This run uses the IHP SG13G2 PDK with a modified .lib file. The gates' delay, capacitance and power values were changed, so the results differ from those of the original IHP SG13G2. The other PDK files (.lef, .gds, wire RC) are unchanged.

[src/rtl/aes_cipher_serializer.sv]
// Captures the AES cipher block on the rising edge of done_in and streams it out as OUT_W-bit
// beats over valid/ready. Define AES_SERIALIZER_SKID_EN to add a 1-deep pending block register.
module aes_cipher_serializer #(
  parameter int unsigned DATA_W    = 128,
  parameter int unsigned OUT_W     = 8,
  parameter int unsigned MSB_FIRST = 1
) (
  input  logic              clk,
  input  logic              rst,
  input  logic              done_in,
  input  logic [DATA_W-1:0] cipher_in,
  output logic [OUT_W-1:0]  out_data,
  output logic              out_valid,
  input  logic              out_ready,
  output logic              out_last,
  output logic              busy,
  output logic              overflow,
  input  logic              ovf_clr
);

  localparam int unsigned Beats = DATA_W / OUT_W;
  localparam int unsigned CntW  = (Beats > 1) ? $clog2(Beats) : 1;
  localparam logic [CntW-1:0] LastCnt = CntW'(Beats - 1);

  localparam logic StIdle  = 1'b0;
  localparam logic StShift = 1'b1;

  if (OUT_W == 0 || (DATA_W % OUT_W) != 0) begin : g_bad_width
    $error("aes_cipher_serializer: DATA_W must be an integer multiple of OUT_W");
  end

  logic              state_q, state_d;
  logic [DATA_W-1:0] shift_q, shift_d;
  logic [CntW-1:0]   cnt_q, cnt_d;
  logic              done_q;
  logic              ovf_q, ovf_d;
  logic              capture;
  logic              last_hs;
  logic              drop;
  logic [DATA_W-1:0] shifted;

`ifdef AES_SERIALIZER_SKID_EN
  logic [DATA_W-1:0] pend_q, pend_d;
  logic              pend_full_q, pend_full_d;
`endif

  assign capture = done_in & ~done_q;
  assign last_hs = (state_q == StShift) & out_ready & (cnt_q == LastCnt);
  assign shifted = (MSB_FIRST != 0) ? (shift_q << OUT_W) : (shift_q >> OUT_W);

  always_comb begin
    state_d = state_q;
    shift_d = shift_q;
    cnt_d   = cnt_q;
    drop    = 1'b0;
`ifdef AES_SERIALIZER_SKID_EN
    pend_d      = pend_q;
    pend_full_d = pend_full_q;
`endif
    case (state_q)
      StIdle: begin
        if (capture) begin
          shift_d = cipher_in;
          cnt_d   = '0;
          state_d = StShift;
        end
      end
      default: begin
        if (out_ready) begin
          shift_d = shifted;
          cnt_d   = cnt_q + 1'b1;
          if (cnt_q == LastCnt) begin
            cnt_d = '0;
`ifdef AES_SERIALIZER_SKID_EN
            if (pend_full_q) begin
              shift_d     = pend_q;
              pend_full_d = capture;
              if (capture) pend_d = cipher_in;
            end else if (capture) begin
              shift_d = cipher_in;
            end else begin
              state_d = StIdle;
            end
`else
            if (capture) shift_d = cipher_in;
            else         state_d = StIdle;
`endif
          end
        end
        // Captures other than on the final handshake cannot reload the shifter.
        if (capture && !last_hs) begin
`ifdef AES_SERIALIZER_SKID_EN
          if (!pend_full_q) begin
            pend_d      = cipher_in;
            pend_full_d = 1'b1;
          end else begin
            drop = 1'b1;
          end
`else
          drop = 1'b1;
`endif
        end
      end
    endcase
  end

  assign ovf_d = drop | (ovf_q & ~ovf_clr);

  always_ff @(posedge clk) begin
    if (rst) begin
      state_q <= StIdle;
      shift_q <= '0;
      cnt_q   <= '0;
      done_q  <= 1'b1;
      ovf_q   <= 1'b0;
    end else begin
      state_q <= state_d;
      shift_q <= shift_d;
      cnt_q   <= cnt_d;
      done_q  <= done_in;
      ovf_q   <= ovf_d;
    end
  end

`ifdef AES_SERIALIZER_SKID_EN
  always_ff @(posedge clk) begin
    if (rst) begin
      pend_q      <= '0;
      pend_full_q <= 1'b0;
    end else begin
      pend_q      <= pend_d;
      pend_full_q <= pend_full_d;
    end
  end
`endif

  assign out_data  = (MSB_FIRST != 0) ? shift_q[DATA_W-1 -: OUT_W] : shift_q[OUT_W-1:0];
  assign out_valid = (state_q == StShift);
  assign busy      = (state_q == StShift);
  assign out_last  = (state_q == StShift) & (cnt_q == LastCnt);
  assign overflow  = ovf_q;

endmodule

[config.mk]
export PLATFORM = ihp-sg13g2
export DESIGN_NAME = aes_cipher_serializer
export DESIGN_NICKNAME = d
export VERILOG_FILES = /design/src/rtl/aes_cipher_serializer.sv
export SDC_FILE = /design/constraint.sdc
export NUM_CORES = 1
export LEC_CHECK = 0
export BUFFER_PORTS_ARGS = -buffer_cell sg13g2_buf_2
export CAP_MARGIN = 0
export CORE_AREA = 18 18 178 244
export CTS_BUF_LIST = sg13g2_buf_8 sg13g2_buf_16
export CTS_CLUSTER_DIAMETER = 200
export DETAILED_ROUTE_END_ITERATION = 16
export DIE_AREA = 0 0 196 262
export LIB_FILES = /design/modified/sg13g2_stdcell_typ_1p20V_25C.lib
export PLACE_DENSITY = 0.68
export SLEW_MARGIN = 10
export SYNTH_ARGS = -nofsm -noshare
export SYNTH_HDL_FRONTEND = slang
export SYNTH_SLANG_ARGS = --single-unit
[constraint.sdc]
create_clock -name clk -period 1.09 [get_ports clk]
set_input_delay 0.0545 -clock clk [delete_from_list [all_inputs] [get_ports clk]]
set_output_delay 0.0545 -clock clk [all_outputs]
set_load 0.01 [all_outputs]
[ihp-sg13g2_excerpts/config.mk]
# Some lines of ihp-sg13g2/config.mk
# The design's config.mk overrides what is set with ?=.
export DONT_USE_CELLS += \
sg13g2_lgcp_1 \
sg13g2_sighold \
sg13g2_slgcp_1 \
sg13g2_dfrbp_2
export CORE_MARGIN ?= 17.5
export PLACE_DENSITY ?= 0.65
export MIN_ROUTING_LAYER    ?= Metal2
export MAX_ROUTING_LAYER    ?= Metal5
[ihp-sg13g2_excerpts/tech.lef]
# Some lines of ihp-sg13g2/lef/sg13g2_tech.lef
LAYER Metal2
  TYPE ROUTING ;
  DIRECTION VERTICAL ;
  PITCH 0.48 ;
  WIDTH 0.20 ;
END Metal2
LAYER Metal3
  TYPE ROUTING ;
  DIRECTION HORIZONTAL ;
  PITCH 0.42 ;
  WIDTH 0.20 ;
END Metal3
LAYER Metal4
  TYPE ROUTING ;
  DIRECTION VERTICAL ;
  PITCH 0.48 ;
  WIDTH 0.20 ;
END Metal4
LAYER Metal5
  TYPE ROUTING ;
  DIRECTION HORIZONTAL ;
  PITCH 0.42 ;
  WIDTH 0.20 ;
END Metal5
# Some lines of ihp-sg13g2/lef/sg13g2_stdcell.lef
SITE CoreSite
  CLASS CORE ;
  SIZE 0.48 BY 3.78 ;
END CoreSite
[ihp-sg13g2_excerpts/setRC.tcl]
# Some lines of ihp-sg13g2/setRC.tcl
# Resistance in kohm and capacitance in pF, per um of wire. Final timing uses extracted values instead.
set_layer_rc -layer Metal2 -resistance 2.53519E-03 -capacitance 1.69121E-04
set_layer_rc -layer Metal3 -resistance 1.54329E-03 -capacitance 1.82832E-04
set_layer_rc -layer Metal4 -resistance 6.31424E-04 -capacitance 1.66454E-04
set_layer_rc -layer Metal5 -resistance 6.84051E-04 -capacitance 8.57431E-05
set_wire_rc -signal -resistance 2.07259E-03 -capacitance 1.73072E-04
set_wire_rc -clock -resistance 2.48603E-03 -capacitance 1.44812E-04
[ihp-sg13g2_excerpts/modified/cells.lib]
/* modified .lib (not the original values) */
/* An excerpt, not the whole library; the values are the modified ones that the flow read. It holds,
   for a selection of cell families, the type with the most instances after synthesis of run 1. It
   also covers part of the worst setup path after layout of run 1. Delay tables are given for some
   arcs of that path, cut to the rows and columns near its slews and loads. The other tables are
   samples, cut to their first index points. Everything else is left out. */
/* /design/modified/sg13g2_stdcell_typ_1p20V_25C.lib (modified) */
library (sg13g2_stdcell_typ_1p20V_25C) {
  delay_model : table_lookup;
  capacitive_load_unit (1,pf);
  leakage_power_unit : "1pW";
  time_unit : "1ns";
  voltage_unit : "1V";
  input_threshold_pct_fall : 50;
  input_threshold_pct_rise : 50;
  nom_voltage : 1.2;
  output_threshold_pct_fall : 50;
  output_threshold_pct_rise : 50;
  slew_lower_threshold_pct_fall : 20;
  slew_lower_threshold_pct_rise : 20;
  slew_upper_threshold_pct_fall : 80;
  slew_upper_threshold_pct_rise : 80;
  power_lut_template (POWER_7x7ds1) {
    variable_1 : input_transition_time;
    variable_2 : total_output_net_capacitance;
  }
  lu_table_template (TIMING_DELAY_7x7ds1) {
    variable_1 : input_net_transition;
    variable_2 : total_output_net_capacitance;
  }
  power_lut_template (passive_POWER_7x1ds1) {
    variable_1 : input_transition_time;
  }
  cell (sg13g2_a21oi_1) {
    area : 9.072;
    cell_leakage_power : 53.8042;
    pin (Y) {
      direction : "output";
      function : "!((A1*A2)+B1)";
      timing () {
        related_pin : "A1";
        timing_sense : negative_unate;
        timing_type : combinational;
        cell_rise (TIMING_DELAY_7x7ds1) {
          index_1 ("0.0186, 0.0966, 0.174");
          index_2 ("0.001, 0.0234, 0.039");
          values ( \
            "0.0295534, 0.112583, 0.169304", \
            "0.0457681, 0.133032, 0.19002", \
            "0.0546441, 0.150225, 0.207938" \
          );
        }
      }
      internal_power () {
        related_pin : "B1";
        rise_power (POWER_7x7ds1) {
          index_1 ("0.0186, 0.0966");
          index_2 ("0.001, 0.0234");
          values ( \
            "0.00187406, 0.00224798", \
            "0.00182439, 0.00204001" \
          );
        }
      }
    }
    pin (A1) {
      direction : "input";
      capacitance : 0.00385782;
      rise_capacitance : 0.00382198;
      fall_capacitance : 0.00389366;
    }
    pin (A2) {
      direction : "input";
      capacitance : 0.00390335;
      rise_capacitance : 0.00396265;
      fall_capacitance : 0.00384404;
    }
    pin (B1) {
      direction : "input";
      capacitance : 0.00368421;
      rise_capacitance : 0.00377446;
      fall_capacitance : 0.00359397;
    }
  }
  cell (sg13g2_and3_1) {
    area : 12.7008;
    cell_leakage_power : 93.8637;
    pin (X) {
      direction : "output";
      function : "(A*B*C)";
      timing () {
        related_pin : "A";
        timing_sense : positive_unate;
        timing_type : combinational;
        cell_rise (TIMING_DELAY_7x7ds1) {
          index_1 ("0.0186, 0.0966, 0.174");
          index_2 ("0.001, 0.0234");
          values ( \
            "0.0665263, 0.122476", \
            "0.090058, 0.146385", \
            "0.107188, 0.164651" \
          );
        }
      }
    }
    pin (A) {
      direction : "input";
      capacitance : 0.00238358;
      rise_capacitance : 0.00237688;
      fall_capacitance : 0.00239026;
    }
    pin (B) {
      direction : "input";
      capacitance : 0.00236355;
      rise_capacitance : 0.00240314;
      fall_capacitance : 0.00232395;
    }
    pin (C) {
      direction : "input";
      capacitance : 0.00237113;
      rise_capacitance : 0.00242201;
      fall_capacitance : 0.00232025;
    }
  }
  cell (sg13g2_buf_4) {
    area : 14.5152;
    cell_leakage_power : 256.389;
    pin (X) {
      direction : "output";
      function : "A";
    }
    pin (A) {
      direction : "input";
      capacitance : 0.00359109;
      rise_capacitance : 0.00374342;
      fall_capacitance : 0.00343876;
    }
  }
  cell (sg13g2_buf_8) {
    area : 23.5872;
    pin (X) {
      direction : "output";
      function : "A";
      timing () {
        related_pin : "A";
        timing_sense : positive_unate;
        timing_type : combinational;
        cell_rise (TIMING_DELAY_7x7ds1) {
          index_1 ("0.0186, 0.0966");
          index_2 ("0.001, 0.1872, 0.312");
          values ( \
            "0.0648097, 0.149305, 0.20019", \
            "0.108667, 0.194526, 0.245239" \
          );
        }
      }
    }
    pin (A) {
      direction : "input";
      capacitance : 0.00830881;
      rise_capacitance : 0.00844758;
      fall_capacitance : 0.00817004;
    }
  }
  cell (sg13g2_dfrbpq_1) {
    area : 48.9888;
    cell_leakage_power : 433.939;
    pin (Q) {
      direction : "output";
      function : "IQ";
      timing () {
        related_pin : "CLK";
        timing_sense : non_unate;
        timing_type : rising_edge;
        cell_rise (TIMING_DELAY_7x7ds1) {
          index_1 ("0.0186, 0.0966, 0.174");
          index_2 ("0.001, 0.0234");
          values ( \
            "0.0969134, 0.137365", \
            "0.120207, 0.161015", \
            "0.136122, 0.176855" \
          );
        }
      }
    }
    pin (CLK) {
      direction : "input";
      capacitance : 0.00365598;
      rise_capacitance : 0.00391954;
      fall_capacitance : 0.00334848;
      internal_power () {
        rise_power (passive_POWER_7x1ds1) {
          index_1 ("0.0186, 0.0966, 0.174");
          values ( \
            "0.00751182, 0.00724914, 0.00726709" \
          );
        }
      }
    }
    pin (D) {
      direction : "input";
      capacitance : 0.0018739;
      rise_capacitance : 0.00186058;
      fall_capacitance : 0.00188723;
    }
    pin (RESET_B) {
      direction : "input";
      capacitance : 0.00671439;
      rise_capacitance : 0.0067275;
      fall_capacitance : 0.00670346;
    }
    ff (IQ,IQN) {
      clear : "RESET_B'";
      clocked_on : "CLK";
      next_state : "D";
    }
  }
  cell (sg13g2_dlygate4sd3_1) {
    area : 16.3296;
    pin (X) {
      direction : "output";
      function : "A";
      timing () {
        related_pin : "A";
        timing_sense : positive_unate;
        timing_type : combinational;
        cell_rise (TIMING_DELAY_7x7ds1) {
          index_1 ("0.0186, 0.0966, 0.174");
          index_2 ("0.001, 0.0234");
          values ( \
            "0.400259, 0.490628", \
            "0.447376, 0.537789", \
            "0.482182, 0.572498" \
          );
        }
      }
    }
    pin (A) {
      direction : "input";
      capacitance : 0.0014567;
      rise_capacitance : 0.00143867;
      fall_capacitance : 0.00147474;
    }
  }
  cell (sg13g2_inv_1) {
    area : 5.4432;
    cell_leakage_power : 31.5016;
    pin (Y) {
      direction : "output";
      function : "!(A)";
      timing () {
        related_pin : "A";
        timing_sense : negative_unate;
        timing_type : combinational;
        cell_rise (TIMING_DELAY_7x7ds1) {
          index_1 ("0.0186, 0.0966, 0.174");
          index_2 ("0.001, 0.0234");
          values ( \
            "0.01748, 0.0721624", \
            "0.0338584, 0.108272", \
            "0.0420404, 0.136876" \
          );
        }
      }
    }
    pin (A) {
      direction : "input";
      capacitance : 0.0031542;
      rise_capacitance : 0.00321112;
      fall_capacitance : 0.00309728;
    }
  }
  cell (sg13g2_mux2_1) {
    area : 18.144;
    cell_leakage_power : 184.754;
    pin (X) {
      direction : "output";
      function : "(!S*A0)+(S*A1)";
      timing () {
        related_pin : "A0";
        timing_sense : positive_unate;
        timing_type : combinational;
        cell_rise (TIMING_DELAY_7x7ds1) {
          index_1 ("0.0186, 0.0966, 0.174");
          index_2 ("0.001, 0.0234, 0.039");
          values ( \
            "0.0886492, 0.167891, 0.2177", \
            "0.128499, 0.208114, 0.258031", \
            "0.155616, 0.236233, 0.286311" \
          );
        }
      }
    }
    pin (A0) {
      direction : "input";
      capacitance : 0.00305861;
      rise_capacitance : 0.00310531;
      fall_capacitance : 0.00301189;
    }
    pin (A1) {
      direction : "input";
      capacitance : 0.00317307;
      rise_capacitance : 0.00321959;
      fall_capacitance : 0.00312655;
    }
    pin (S) {
      direction : "input";
      capacitance : 0.00555534;
      rise_capacitance : 0.00560625;
      fall_capacitance : 0.00550443;
    }
  }
  cell (sg13g2_nand2_2) {
    area : 10.8864;
    cell_leakage_power : 85.1154;
    pin (Y) {
      direction : "output";
      function : "!(A*B)";
    }
    pin (A) {
      direction : "input";
      capacitance : 0.00581528;
      rise_capacitance : 0.00591159;
      fall_capacitance : 0.00571899;
    }
    pin (B) {
      direction : "input";
      capacitance : 0.00594166;
      rise_capacitance : 0.0061904;
      fall_capacitance : 0.00569291;
    }
  }
  cell (sg13g2_nand2b_1) {
    area : 9.072;
    pin (Y) {
      direction : "output";
      function : "!(!A_N*B)";
      timing () {
        related_pin : "B";
        timing_sense : negative_unate;
        timing_type : combinational;
        cell_fall (TIMING_DELAY_7x7ds1) {
          index_1 ("0.0186, 0.0966, 0.174");
          index_2 ("0.001, 0.0234");
          values ( \
            "0.0249846, 0.087454", \
            "0.0403716, 0.110858", \
            "0.0497811, 0.131228" \
          );
        }
      }
    }
    pin (A_N) {
      direction : "input";
      capacitance : 0.00233187;
      rise_capacitance : 0.00236298;
      fall_capacitance : 0.00230075;
    }
    pin (B) {
      direction : "input";
      capacitance : 0.00314638;
      rise_capacitance : 0.00326946;
      fall_capacitance : 0.00302332;
    }
  }
  cell (sg13g2_nor2_1) {
    area : 7.2576;
    cell_leakage_power : 69.6557;
    pin (Y) {
      direction : "output";
      function : "!(A+B)";
      timing () {
        related_pin : "B";
        timing_sense : negative_unate;
        timing_type : combinational;
        cell_fall (TIMING_DELAY_7x7ds1) {
          index_1 ("0.0186, 0.0966, 0.174");
          index_2 ("0.001, 0.0234");
          values ( \
            "0.0166734, 0.0560429", \
            "0.0328293, 0.0910336", \
            "0.0414531, 0.117159" \
          );
        }
      }
      internal_power () {
        related_pin : "B";
        rise_power (POWER_7x7ds1) {
          index_1 ("0.0186, 0.0966, 0.174");
          index_2 ("0.001, 0.0234, 0.039");
          values ( \
            "0.00244761, 0.00290542, 0.00290816", \
            "0.00235621, 0.00262787, 0.00266679", \
            "0.00252505, 0.00260363, 0.0026245" \
          );
        }
      }
    }
    pin (A) {
      direction : "input";
      capacitance : 0.00270621;
      rise_capacitance : 0.00268084;
      fall_capacitance : 0.00273157;
    }
    pin (B) {
      direction : "input";
      capacitance : 0.00259796;
      rise_capacitance : 0.00266357;
      fall_capacitance : 0.00253235;
    }
  }
  cell (sg13g2_nor4_2) {
    area : 21.7728;
    pin (Y) {
      direction : "output";
      function : "!(A+B+C+D)";
      timing () {
        related_pin : "B";
        timing_sense : negative_unate;
        timing_type : combinational;
        cell_rise (TIMING_DELAY_7x7ds1) {
          index_1 ("0.0186, 0.0966, 0.174");
          index_2 ("0.001, 0.0468, 0.078");
          values ( \
            "0.0808655, 0.289719, 0.429949", \
            "0.100147, 0.31001, 0.450521", \
            "0.112696, 0.326148, 0.466956" \
          );
        }
      }
    }
    pin (A) {
      direction : "input";
      capacitance : 0.0051254;
      rise_capacitance : 0.00506619;
      fall_capacitance : 0.00518461;
    }
    pin (B) {
      direction : "input";
      capacitance : 0.00508827;
      rise_capacitance : 0.00507283;
      fall_capacitance : 0.00510371;
    }
    pin (C) {
      direction : "input";
      capacitance : 0.00504813;
      rise_capacitance : 0.00507313;
      fall_capacitance : 0.00502313;
    }
    pin (D) {
      direction : "input";
      capacitance : 0.00492523;
      rise_capacitance : 0.00508963;
      fall_capacitance : 0.00476084;
    }
  }
  cell (sg13g2_o21ai_1) {
    area : 9.072;
    cell_leakage_power : 77.2504;
    pin (Y) {
      direction : "output";
      function : "!((A1+A2)*B1)";
      timing () {
        related_pin : "A1";
        timing_sense : negative_unate;
        timing_type : combinational;
        cell_rise (TIMING_DELAY_7x7ds1) {
          index_1 ("0.0186, 0.0966");
          index_2 ("0.001, 0.0234");
          values ( \
            "0.0655047, 0.219154", \
            "0.0934413, 0.250911" \
          );
        }
      }
    }
    pin (A1) {
      direction : "input";
      capacitance : 0.003911;
      rise_capacitance : 0.00401845;
      fall_capacitance : 0.00380355;
    }
    pin (A2) {
      direction : "input";
      capacitance : 0.0038751;
      rise_capacitance : 0.00409195;
      fall_capacitance : 0.00365825;
    }
    pin (B1) {
      direction : "input";
      capacitance : 0.00372317;
      rise_capacitance : 0.00382756;
      fall_capacitance : 0.00361878;
    }
  }
  cell (sg13g2_or2_1) {
    area : 9.072;
    cell_leakage_power : 56.2985;
    pin (X) {
      direction : "output";
      function : "(A+B)";
      timing () {
        related_pin : "A";
        timing_sense : positive_unate;
        timing_type : combinational;
        cell_rise (TIMING_DELAY_7x7ds1) {
          index_1 ("0.0186, 0.0966, 0.174");
          index_2 ("0.001, 0.0234");
          values ( \
            "0.0349474, 0.0758514", \
            "0.0579888, 0.0992174", \
            "0.0728481, 0.114616" \
          );
        }
      }
    }
    pin (A) {
      direction : "input";
      capacitance : 0.00328344;
      rise_capacitance : 0.00327087;
      fall_capacitance : 0.00329599;
    }
    pin (B) {
      direction : "input";
      capacitance : 0.00305517;
      rise_capacitance : 0.00312412;
      fall_capacitance : 0.00298621;
    }
  }
  cell (sg13g2_tiehi) {
    area : 7.2576;
    cell_leakage_power : 33.0977;
    pin (L_HI) {
      direction : "output";
      function : "1";
    }
  }
  cell (sg13g2_xnor2_1) {
    area : 14.5152;
    cell_leakage_power : 128.546;
    pin (Y) {
      direction : "output";
      function : "!(A^B)";
      timing () {
        related_pin : "A";
        timing_sense : non_unate;
        timing_type : combinational;
        cell_rise (TIMING_DELAY_7x7ds1) {
          index_1 ("0.0186, 0.0966, 0.174");
          index_2 ("0.001, 0.0234");
          values ( \
            "0.0527642, 0.180823", \
            "0.0794797, 0.212026", \
            "0.0960758, 0.238976" \
          );
        }
      }
    }
    pin (A) {
      direction : "input";
      capacitance : 0.00584666;
      rise_capacitance : 0.00588118;
      fall_capacitance : 0.00581214;
    }
    pin (B) {
      direction : "input";
      capacitance : 0.00529184;
      rise_capacitance : 0.00531399;
      fall_capacitance : 0.00526969;
    }
  }
}
# results with the modified .lib
; Yosys cells after proc, flatten, opt, wreduce, memory -nomap -nowiden
; Index checks and enable logic that the tools add are counted.
[classes]
n_eq_ne = 2
addsub = 1
mul = 0
bitwise_logic = 8
n_mux = 15
n_reduce_logical = 4
div = 0
n_shift = 0
n_lt_le_gt_ge = 0
[op_table]
columns = operator, count
row1 = $mux W128, 5
row2 = $mux W4, 4
row3 = $mux W1, 6
row4 = $and A1 B1 Y1, 5
row5 = $add A4 B1 Y4 const B, 1
row6 = $eq A4 B4 Y1 const B, 1
row7 = $ne A2 B2 Y1 const B, 1
row8 = $not A1 Y1, 2
row9 = $reduce_and A2 Y1, 1
row10 = $reduce_bool A2 Y1, 1
row11 = $logic_and A1 B1 Y1, 1
row12 = $logic_not A1 Y1, 1
row13 = $or A1 B1 Y1, 1
[totals]
elab_cells = 35
latchBits = 0
output_inout_bits = 12
inputBits = 133
regBits = 135
n_memories = 0
romBits = 0
ramBits = 0

; Depth between registers and ports, before layout
; Gate-level depths: netlist of run 1.
[logic_depth]
word_depth = 7
mapped_depth = 9
ltp_nobuf = 4

; Least setup slack after synthesis of run 1
; Ideal clock, no wire load.
[synth_timing]
path_kind = register -> register
startpoint = register state_q (netlist: busy)
endpoint = register shift_q[10]
arrival_ns = 0.795
n_path_buf = 5
path_stages_with_launch = 10
setup_ns = 0.075
slack_ns = 0.221
synth_period_minus_slack_ns = 0.869
t_required_ns = 1.015
cell_sequence = dfrbpq_1 buf_8 and2_1 buf_4 nand2b_1 buf_8 buf_16 buf_4 nor2_1 nor4_2
[synth_between]
elab_chain_len = 2
elab_cells_between_ends = 4
cone_classes = eq/ne (1) / mux (1) / reduce/logical (2)
[synth_rtl]
columns = item, line
row1 = start: declaration, 32  ; logic state_q, state_d;
row2 = start signal: assignment, 111  ; state_q <= StIdle;
row3 = start signal: assignment, 117  ; state_q <= state_d;
row4 = $ne A2 B2 Y1 (no source line) or $reduce_bool A2 Y1 (tied branches), -
row5 = $reduce_and A2 Y1 (no source line), -
row6 = end signal: assignment, 118  ; shift_q <= shift_d;
row7 = end: declaration, 33  ; logic [DATA_W-1:0] shift_q, shift_d;
; Parallel ways exist; a longest one is shown, timed or not.
; A chain may end at the register's enable or synchronous reset.

; Worst setup path in the final report of run 1
[layout_timing]
startpoint = input done_in
endpoint = register shift_q[77]
[layout_between]
elab_chain_len = 5
elab_cells_between_ends = 7
cone_classes = mux (4) / bitwise (1) / reduce/logical (2)
[layout_rtl]
columns = item, line
row1 = start: declaration, 10  ; input logic done_in,
row2 = $and A1 B1 Y1 *, 47  ; assign capture = done_in & ~done_q;
row3 = $mux W128, 85  ; if (capture) shift_d = cipher_in;
row4 = $mux W128, 72  ; if (cnt_q == LastCnt) begin
row5 = $mux W128, 69  ; if (out_ready) begin
row6 = $mux W128, 60  ; case (state_q)
; Mark *: on every way between the ends. The rest lies on a longest branch, timed or not. The select of a mux whose other input is x is not followed.

; The excerpt's cells in the synthesized netlist of run 1
[synth_cells_by_type]
columns = cell_type, count, total_area_um2
row1 = nor2_1, 484, 3512.7
row2 = dfrbpq_1, 135, 6613.5
row3 = a21oi_1, 122, 1106.8
row4 = o21ai_1, 121, 1097.7
row5 = nor4_2, 90, 1959.6
row6 = buf_4, 35, 508.0
row7 = buf_8, 18, 424.6
row8 = and3_1, 8, 101.6
row9 = xnor2_1, 3, 43.5
row10 = nand2_2, 2, 21.8
row11 = nand2b_1, 2, 18.1
row12 = inv_1, 2, 10.9
row13 = mux2_1, 1, 18.1
row14 = or2_1, 1, 9.1
row15 = tiehi, 1, 7.3
row16 = types not in the excerpt (13), 108, 1088.6
row17 = all cells, 1133, 16541.8

; Worst setup path after layout of run 1, arc by arc
; Extracted parasitics: loads include the wires, and delays are computed at the effective capacitance, not at the whole load.
[layout_launch]
path_kind = input -> register
input_arrival_ns = 0.0545
[layout_arcs]
columns = cell_type, arc, edge_in_out, input_wire_delay_ns, in_slew_ns, output_load_pF, cell_delay_ns
row1 = dlygate4sd3_1, A to X, rise to rise, 0.0000, 0.0001, 0.0070, 0.4131
row2 = buf_2, A to X, rise to rise, 0.0001, 0.0562, 0.0133, 0.1079
row3 = nand2b_1, B to Y, rise to fall, 0.0002, 0.0450, 0.0165, 0.0751
row4 = o21ai_1, A1 to Y, fall to rise, 0.0002, 0.0705, 0.0091, 0.1406
row5 = buf_4, A to X, rise to rise, 0.0001, 0.1208, 0.0497, 0.1878
row6 = buf_8, A to X, rise to rise, 0.0017, 0.0773, 0.0414, 0.1161
row7 = buf_2, A to X, rise to rise, 0.0007, 0.0407, 0.0354, 0.1383
row8 = nor2_1, B to Y, rise to fall, 0.0009, 0.0943, 0.0091, 0.0532
row9 = nor4_2, B to Y, fall to rise, 0.0001, 0.0365, 0.0054, 0.1055
[layout_capture]
arrival_ns = 1.3961
t_required_ns = 1.4445
slack_ns = 0.0484

# results with the modified .lib
==> run summary, run 1 <==
0 antenna diodes ended up in the layout. The vias after detailed routing is 9,384. In the final layout, the share of cells above drive strength 1 is 22.2%. In this run the standard cell core region covers 35,500 µm². Data arrives at the worst endpoint at 1.40 ns.

The largest individual stage delay along the critical path comes from the cell dlygate4sd3_1. Setup violations remaining at the end of the flow were counted as 0. The number of antenna violations at the first check in global routing is 0. The internal power contribution came out at 8.60 mW. The top cell family by delay on the critical path is buffers and inverters.

The maximum vdd ir drop came out at 0.0158 V. The post-synthesis simple-gate area fraction came out at 36.7%. The total track usage is 10.5%. The capture point of the worst reg-to-reg path is shift_q[77]$_SDFFE_PP0P_. The maximum number of pins on one net before global-route repair came out at 17. After global routing the overflow that remains totals 0. The routed design has 39,900 µm of wire.

The maximum single-stage delay on the critical path came out at 0.41 ns. TritonCTS built the clock tree. The vertical die dimension is 262 µm. The run finished, with violations left. The setup slack of the worst register-to-register path came out at 0.07 ns. The worst flop-to-flop path startpoint is done_q$_SDFF_PP1_. Summing the areas of all compound-gate instances in the mapped netlist gives 14.0% of the synthesized area. The tree is rooted in a buf_8. The share of total power in combinational logic is 14.0%. For hold timing, the worst endpoint is shift_q[4]$_SDFFE_PP0P_. The number of hold-slack violations in the final timing report came out at 0.

The placement row count is 59. The total clock sinks came out at 135. The register bit total from synthesis came out at 135. The number of synthesis warnings is 1. The number of nets at the end of the flow came out at 1,796. The max-fanout violation count came to 1. The final reports fail on max-fanout violations. The accumulated negative setup slack came out at 0 ns. The number of buffers and inverters on the critical path is 5. The combinational family with the most area after synthesis is simple AND/OR/NAND/NOR gates. The antenna violation net count after detailed routing came out at 0.

The net switching power figure came out at 3.09 mW. The biggest area contributor in the post-synthesis netlist is dfrbpq_1. The netlist area before placement is 16,500 µm².

The global-route wire length before repair came out at 63,700 µm. The number of detailed-routing iterations run before antenna repair came out at 5. In this run the most critical hold path is launched from cipher_in[4].

In the synthesized netlist the dominant register cell turns out to be dfrbpq_1. The sequential fraction of design power came out at 43.1%. The slew at the pin with the worst max-slew slack came out at 0.216 ns. The count of input and output buffers came out at 144. The initial cell density of the core is 46.5%.

Dividing the synthesized area by the synthesized cell count gives 14.6 µm². The number of max-cap violations is 0. Clock-pin slew was measured on the worst setup and hold paths at 0.03 ns. The number of global-route vias before repair is 9,662. From synthesis to final layout, the design area changed by 39.5%.

The congestion estimate from routability-driven global placement came to 0.516. The floorplan die width came out at 196 µm. Among the stages of the critical path, the cell type that occurs most often is buf_2. The share of the yosys chip area belonging to registers is 40.0%. After synthesis, the most frequently instantiated cells are 484 x nor2_1, 135 x dfrbpq_1, 122 x a21oi_1. The final-report max-slew violation count came to 0.

Sorting the synthesized cells by area gives the leading types as dfrbpq_1 40%, nor2_1 21%, nor4_2 12%. In this run the worst path has a maximum fanout of 8. The required time of the worst setup path came out at 1.44 ns. The clock latency of the later-clocked register in the worst-skew pair came out at 0.45 ns. Traced cell by cell, the critical path runs through dlygate4sd3_1 -> buf_2 -> nand2b_1 -> o21ai_1 -> buf_4 -> buf_8 -> buf_2 -> nor2_1 -> nor4_2. STA classifies the critical path startpoint as an input pin.

The class of the tightest hold or removal check is input pin to flip-flop. The analysis attributes to cell leakage a power of 611 nW. For this design the ratio of total power to cell area is 507 nW/µm².

The post-synthesis cell count came out at 1,133. The area of the die is 51,400 µm². Multiplexer cells account for 0.110% of the synthesized area.

Net switching is 26.4% of the power. The critical path starts at done_in. The total half-perimeter wirelength after legalization and detailed placement is 29,700 µm. The number of remaining DRC errors is 0. The share of total power in the clock network is 43.0%.

The mean number of vias per cell is 5.63. The average wire per standard cell came out at 24.0 µm. The distinct cell type count of the synthesized netlist is 28.

Setup repair after global routing could not meet its margin everywhere. In this run the biggest area consumer among cell types represents 40.0% of the synthesized area. In the post-synthesis netlist, the cell with the most instances is nor2_1.

For this floorplan the total number of well-tap instances is 0. The number of H-tree levels is 5. Counting along the longest clock path gives a buffer depth of 3. The worst reg-to-reg path cell count came out at 7. The finished layout holds 1,668 standard cells, fillers aside. The timing-limited maximum frequency is 960 MHz. The portion of the clock cycle consumed by the worst path in the final layout is 95.6%.

The instance count after placement with tap cells included came out at 1,478. For the final database, setup skew stands at 0.0167 ns. The xor/xnor cell area share of the yosys netlist came out at 0.263%.

In this run the tightest slew margin relative to its limit is 91.4%. The worst setup path is captured at a flip-flop. The number of buffers created by CTS came out at 49. The critical path in this run is classified as input pin to flip-flop. The initial detailed-routing violation count is 535. The cell depth of the worst hold path came out at 3. The number of I/O pins came out at 145. The clock period minus worst slack came out at 1.04 ns.
metal layers:
metal / vias up / wire length, µm / GRT usage (%)
Metal5: - / 12 / 0
Metal4: 2 / 1910 / 0.301
Metal3: 268 / 16500 / 15.3
Metal2: 4213 / 21500 / 27.7
Metal1: 4901 / - / -
area by class of cell:
class                           instances  area [µm²]
Clock inverter                          7        38.1
Sequential cell                       135        6620
Fill cell                            1799       12500
Clock buffer                           49        1500
Multi-Input combinational cell        885        8450
Inverter                                2        10.9
Timing Repair Buffer                  455        5470
Tie cell                              135         980
metrics by stage:
| stage | hold slack, ns | setup WS, ns | util (%) | power, mW | instance area [µm²] |
|---|---|---|---|---|---|
| final | 0.196 | 0.0484 | 64.9 | 11.7 | 23100 |
| after global routing | 0.149 | -0.0368 | 64.9 | 12.2 | 23100 |
| after CTS | 0.161 | 0.00480 | 64.7 | 11.7 | 23000 |
| after detailed placement | 0.200 | -0.180 | 54.1 | 6.46 | 19200 |
| after global placement | 0.197 | 0.0594 | 54.1 | 6.42 | 19200 |
| after floorplan | 0.122 | 0.221 | - | 5.98 | 17500 |
worst min-delay path, cell delays in order:
cell	delay, ns
dlygate4sd3_1	0.40
buf_2	0.09
a21o_1	0.06
flip-flops by register name, indices dropped and copies added (netlist names):
| signal | cells |
|---|---|
| busy | 1 |
| overflow | 1 |
| shift_q | 128 |
| done_q | 1 |
| cnt_q | 4 |
how the worst max path moves through the flow:
stage | endpoint | slack [ns] | depth (start not counted)
after floorplan | shift_q[10]$_SDFFE_PP0P_ | 0.22 | 9
after detailed placement | shift_q[23]$_SDFFE_PP0P_ | -0.18 | 9
after global routing | shift_q[96]$_SDFFE_PP0P_ | -0.04 | 7
after global placement | shift_q[114]$_SDFFE_PP0P_ | 0.06 | 7
final | shift_q[77]$_SDFFE_PP0P_ | 0.05 | 9
after CTS | shift_q[33]$_SDFFE_PP0P_ | 0.005 | 7
cells by family after synthesis:
logic type / Yosys count
xor+xnor: 3
mux: 1
other cells: 1
simple gates: 629
compound gates: 252
buf+inv: 112
flops: 135
placed cells by master (no fill, tap or decap), types with 9 or more instances in the layout:
master | Yosys | final
a21oi_1 | 122 | 122
buf_4 | 35 | 16
dlygate4sd3_1 | 0 | 133
o21ai_1 | 121 | 121
dfrbpq_1 | 135 | 134
inv_1 | 2 | 9
buf_1 | 30 | 95
nor2_1 | 484 | 484
nor4_1 | 30 | 30
buf_16 | 2 | 16
tiehi | 1 | 135
buf_8 | 18 | 65
nor4_2 | 90 | 90
buf_2 | 25 | 179
power groups by stage:
stage          combinational (mW)  sequential (mW)  clock, mW
2_1_floorplan               0.974             5.00          0
3_3_place_gp                 1.35             5.07          0
3_5_place_dp                 1.38             5.08          0
4_1_cts                      1.60             5.04       5.07
5_1_grt                      1.81             5.07       5.33
6_report                     1.63             5.04       5.02
what timing repair did:
item | 4_1_cts | 5_1_grt
setup buffers | 1 | 0
hold endpoints to repair | 135 | 0
setup endpoints to repair | 22 | 57
gates resized for setup | 7 | 13
hold buffers | 133 | 0
pin swaps | 0 | 1
(Power assumes the default switching activity.)
==> inputs of run 2 (changes only) <==
--- a/config.mk
+++ b/config.mk
@@ -7,13 +7,13 @@
 export LEC_CHECK = 0
 export BUFFER_PORTS_ARGS = -buffer_cell sg13g2_buf_2
 export CAP_MARGIN = 0
-export CORE_AREA = 18 18 178 244
+export CORE_AREA = 18 18 218 300
 export CTS_BUF_LIST = sg13g2_buf_8 sg13g2_buf_16
 export CTS_CLUSTER_DIAMETER = 200
 export DETAILED_ROUTE_END_ITERATION = 16
-export DIE_AREA = 0 0 196 262
+export DIE_AREA = 0 0 236 318
 export LIB_FILES = /design/modified/sg13g2_stdcell_typ_1p20V_25C.lib
-export PLACE_DENSITY = 0.68
+export PLACE_DENSITY = 0.47
 export SLEW_MARGIN = 10
 export SYNTH_ARGS = -nofsm -noshare
 export SYNTH_HDL_FRONTEND = slang
# results with the modified .lib
==> run summary, run 2 (synthesis results as in run 1) <==
The run finished, with violations left. The final reports fail on max-fanout violations. Global routing used 7.57% of the available tracks across all layers. The CTS tree is built.

The library cell contributing the largest single delay on the critical path is dlygate4sd3_1. The endpoint identified for the worst register-to-register timing path is shift_q[117]$_SDFFE_PP0P_. The clock period minus worst slack is 1.03 ns. The setup slack of the worst register-to-register path is 0.08 ns.

The average wire per standard cell is 25.9 µm. The initial detailed-routing violation count is 361. At the worst endpoint, the required time is 1.35 ns. The number of max-cap violations came out at 0. shift_q holds more flip-flops than any other register.

The number of global-route vias before repair came out at 9,614. The number of tap instances is 0. The number of antenna violations at the first check in global routing is 0. The cell that appears most often on the critical path is buf_2. The final antenna diode count came out at 0. The routed design has 43,100 µm of wire.

The clock arrives with 0.00482 ns of skew. After global routing the overflow that remains totals 0. Clock tree synthesis selected as its root buffer the cell buf_16. The areal power density over the cells is 567 nW/µm².

145 I/O pins were placed. The placement row count came out at 74. Buffers inserted during clock tree synthesis total 49.

Of the cells placed in the final design, the portion with a size suffix greater than 1 is 24.0%. The number of remaining DRC errors is 0. The number of H-tree levels came out at 5. STA classifies the critical path endpoint as a flip-flop. The worst slack at placement is -0.182 ns. The portion of the clock cycle consumed by the worst path in the final layout is 94.7%. Measured in cells, the most critical reg-to-reg path has a length of 6.

The leading cell type in the layout, fill and taps excluded is nor2_1. The worst setup path endpoint is shift_q[19]$_SDFFE_PP0P_. The maximum number of pins on one net before global-route repair came out at 17.

On the critical path the largest part of the delay comes from buffers and inverters. The number of hold-slack violations in the final timing report is 0. The leakage power figure is 1300 nW. The mean number of vias per cell is 5.50. The largest fanout on the critical path came out at 8. The initial cell density of the core came out at 29.6%. The logic depth of the worst setup path including buffers is 7. The relative slew slack came out at 90.1%. In the layout the commonest cells are 484 x nor2_1, 193 x buf_2, 135 x dfrbpq_1, 135 x tiehi, 131 x dlygate4sd3_1. The synthesis-to-finish area growth came out at 45.1%. The slew at the pin with the worst max-slew slack is 0.248 ns. The vertical die dimension came out at 318 µm. The max-fanout violation count came out at 1. The startpoint identified for the worst hold timing path is out_ready. The number of detailed-routing iterations run before antenna repair is 5. The maximum single-stage delay on the critical path is 0.42 ns. The antenna violation net count after detailed routing came out at 0.

The maximum vdd ir drop came out at 0.00961 V. The routability-driven placement congestion ratio came out at 0.493. The number of flip-flops in the largest register came out at 128. The final number of setup-violating endpoints came out at 0. The worst endpoint data arrival time came out at 1.29 ns. The category of the worst setup path launch point is an input pin.

The global-route wire length before repair is 65,900 µm. The number of buffers on the longest clock path came out at 3. Once detailed placement completed, the half-perimeter wirelength came to 32,800 µm. The die is 236 µm wide. Once routing completed, OpenROAD measured the worst setup slack at 0.0579 ns. In the final layout, the registers with the most flip-flops are shift_q: 128 flops, cnt_q: 4 flops. The floorplan core area came out at 55,900 µm².

The startpoint identified for the worst register-to-register timing path is busy$_SDFF_PP0_. The vias after detailed routing came out at 9,157. The number of buffer and inverter instances along the worst setup path is 4. The clock-pin slew on the worst setup and hold paths came out at 0.03 ns. The class of the tightest hold or removal check is input pin to flip-flop.

The final-report max-slew violation count is 0. The setup fix buffers added after clock tree synthesis is 0. The later pin in the worst-skew pair is clocked with a latency of 0.34 ns.

The count of buffers added on input and output ports is 144. The layout filler cell count came out at 3,481. CTS saw 135 sinks. Static timing analysis puts the maximum clock frequency at 969 MHz. By startpoint and endpoint, the worst setup path is classified as input pin to flip-flop. The number of nets at the end of the flow came out at 1,793. The final design utilization is 43.0%. The signal on the critical path passes through dlygate4sd3_1 -> buf_2 -> buf_2 -> buf_1 -> a21oi_1 -> o21ai_1 -> nor4_2.

The floorplan step defined a die boundary enclosing 75,000 µm². The critical path starts at rst. Setup repair after global routing could not meet its margin everywhere.
-- run 2: cell type report --
| type | count | area (µm²) | area share (%) |
|---|---|---|---|
| clock buffer | 49 | 2220 | 9.26 |
| timing repair buffer | 452 | 5630 | 23.5 |
| multi-input combinational | 885 | 8510 | 35.4 |
| tie | 135 | 980 | 4.08 |
| sequential | 135 | 6610 | 27.6 |
| inverter | 2 | 10.9 | 0.0454 |
| clock inverter | 7 | 38.1 | 0.159 |
-- run 2: repair_timing --
item                       CTS  global route
gates resized for setup      9            30
hold endpoints to repair   132             0
pin swaps                    1             8
hold buffers               132             0
setup endpoints to repair   20           101
-- run 2: worst min-delay path by stage --
stage	to	slack (ns)	depth (start not counted)
detailed placement	shift_q[123]$_SDFFE_PP0P_	0.20	2
global route	cnt_q[2]$_SDFFE_PP0P_	0.04	5
CTS	cnt_q[2]$_SDFFE_PP0P_	0.01	5
floorplan	done_q$_SDFF_PP1_	0.12	1
finish	cnt_q[1]$_SDFFE_PP0P_	0.06	5
global placement	shift_q[127]$_SDFFE_PP0P_	0.20	2
-- run 2: worst register-to-register path: stages (launching register included) --
cell	delay [ns]
dfrbpq_1	0.14
and2_1	0.10
nand2_2	0.07
buf_1	0.20
buf_4	0.22
o21ai_1	0.07
nor4_1	0.11
-- run 2: where the power goes --
| group | switching, mW | internal (mW) |
|---|---|---|
| Combinational | 0.865 | 0.775 |
| Clock | 2.47 | 4.44 |
| Sequential | 0.190 | 4.86 |
| Total | 3.53 | 10.1 |
-- run 2: metrics by stage --
step           instances  instance area (µm²)  power (mW)  hold WS (ns)  setup TNS, ns
2_1_floorplan       1267                17500        5.98         0.122              0
3_3_place_gp        1476                19300        6.47         0.198          -1.50
3_5_place_dp        1477                19300        6.48         0.198          -1.72
4_1_cts             1665                23800        13.7       0.00968              0
5_1_grt             1665                24000        14.2        0.0371        -0.0924
6_report            1665                24000        13.6        0.0576              0
-- run 2: routing by layer --
| metal | wire [µm] | track usage, % | part of all wire, % | vias to the layer above |
|---|---|---|---|---|
| Metal5 | 17 | 0 | 0.039 | - |
| Metal4 | 685 | 0.0678 | 1.6 | 2 |
| Metal3 | 18100 | 11.6 | 42 | 114 |
| Metal2 | 24300 | 19.3 | 56 | 4146 |
| Metal1 | - | - | - | 4895 |
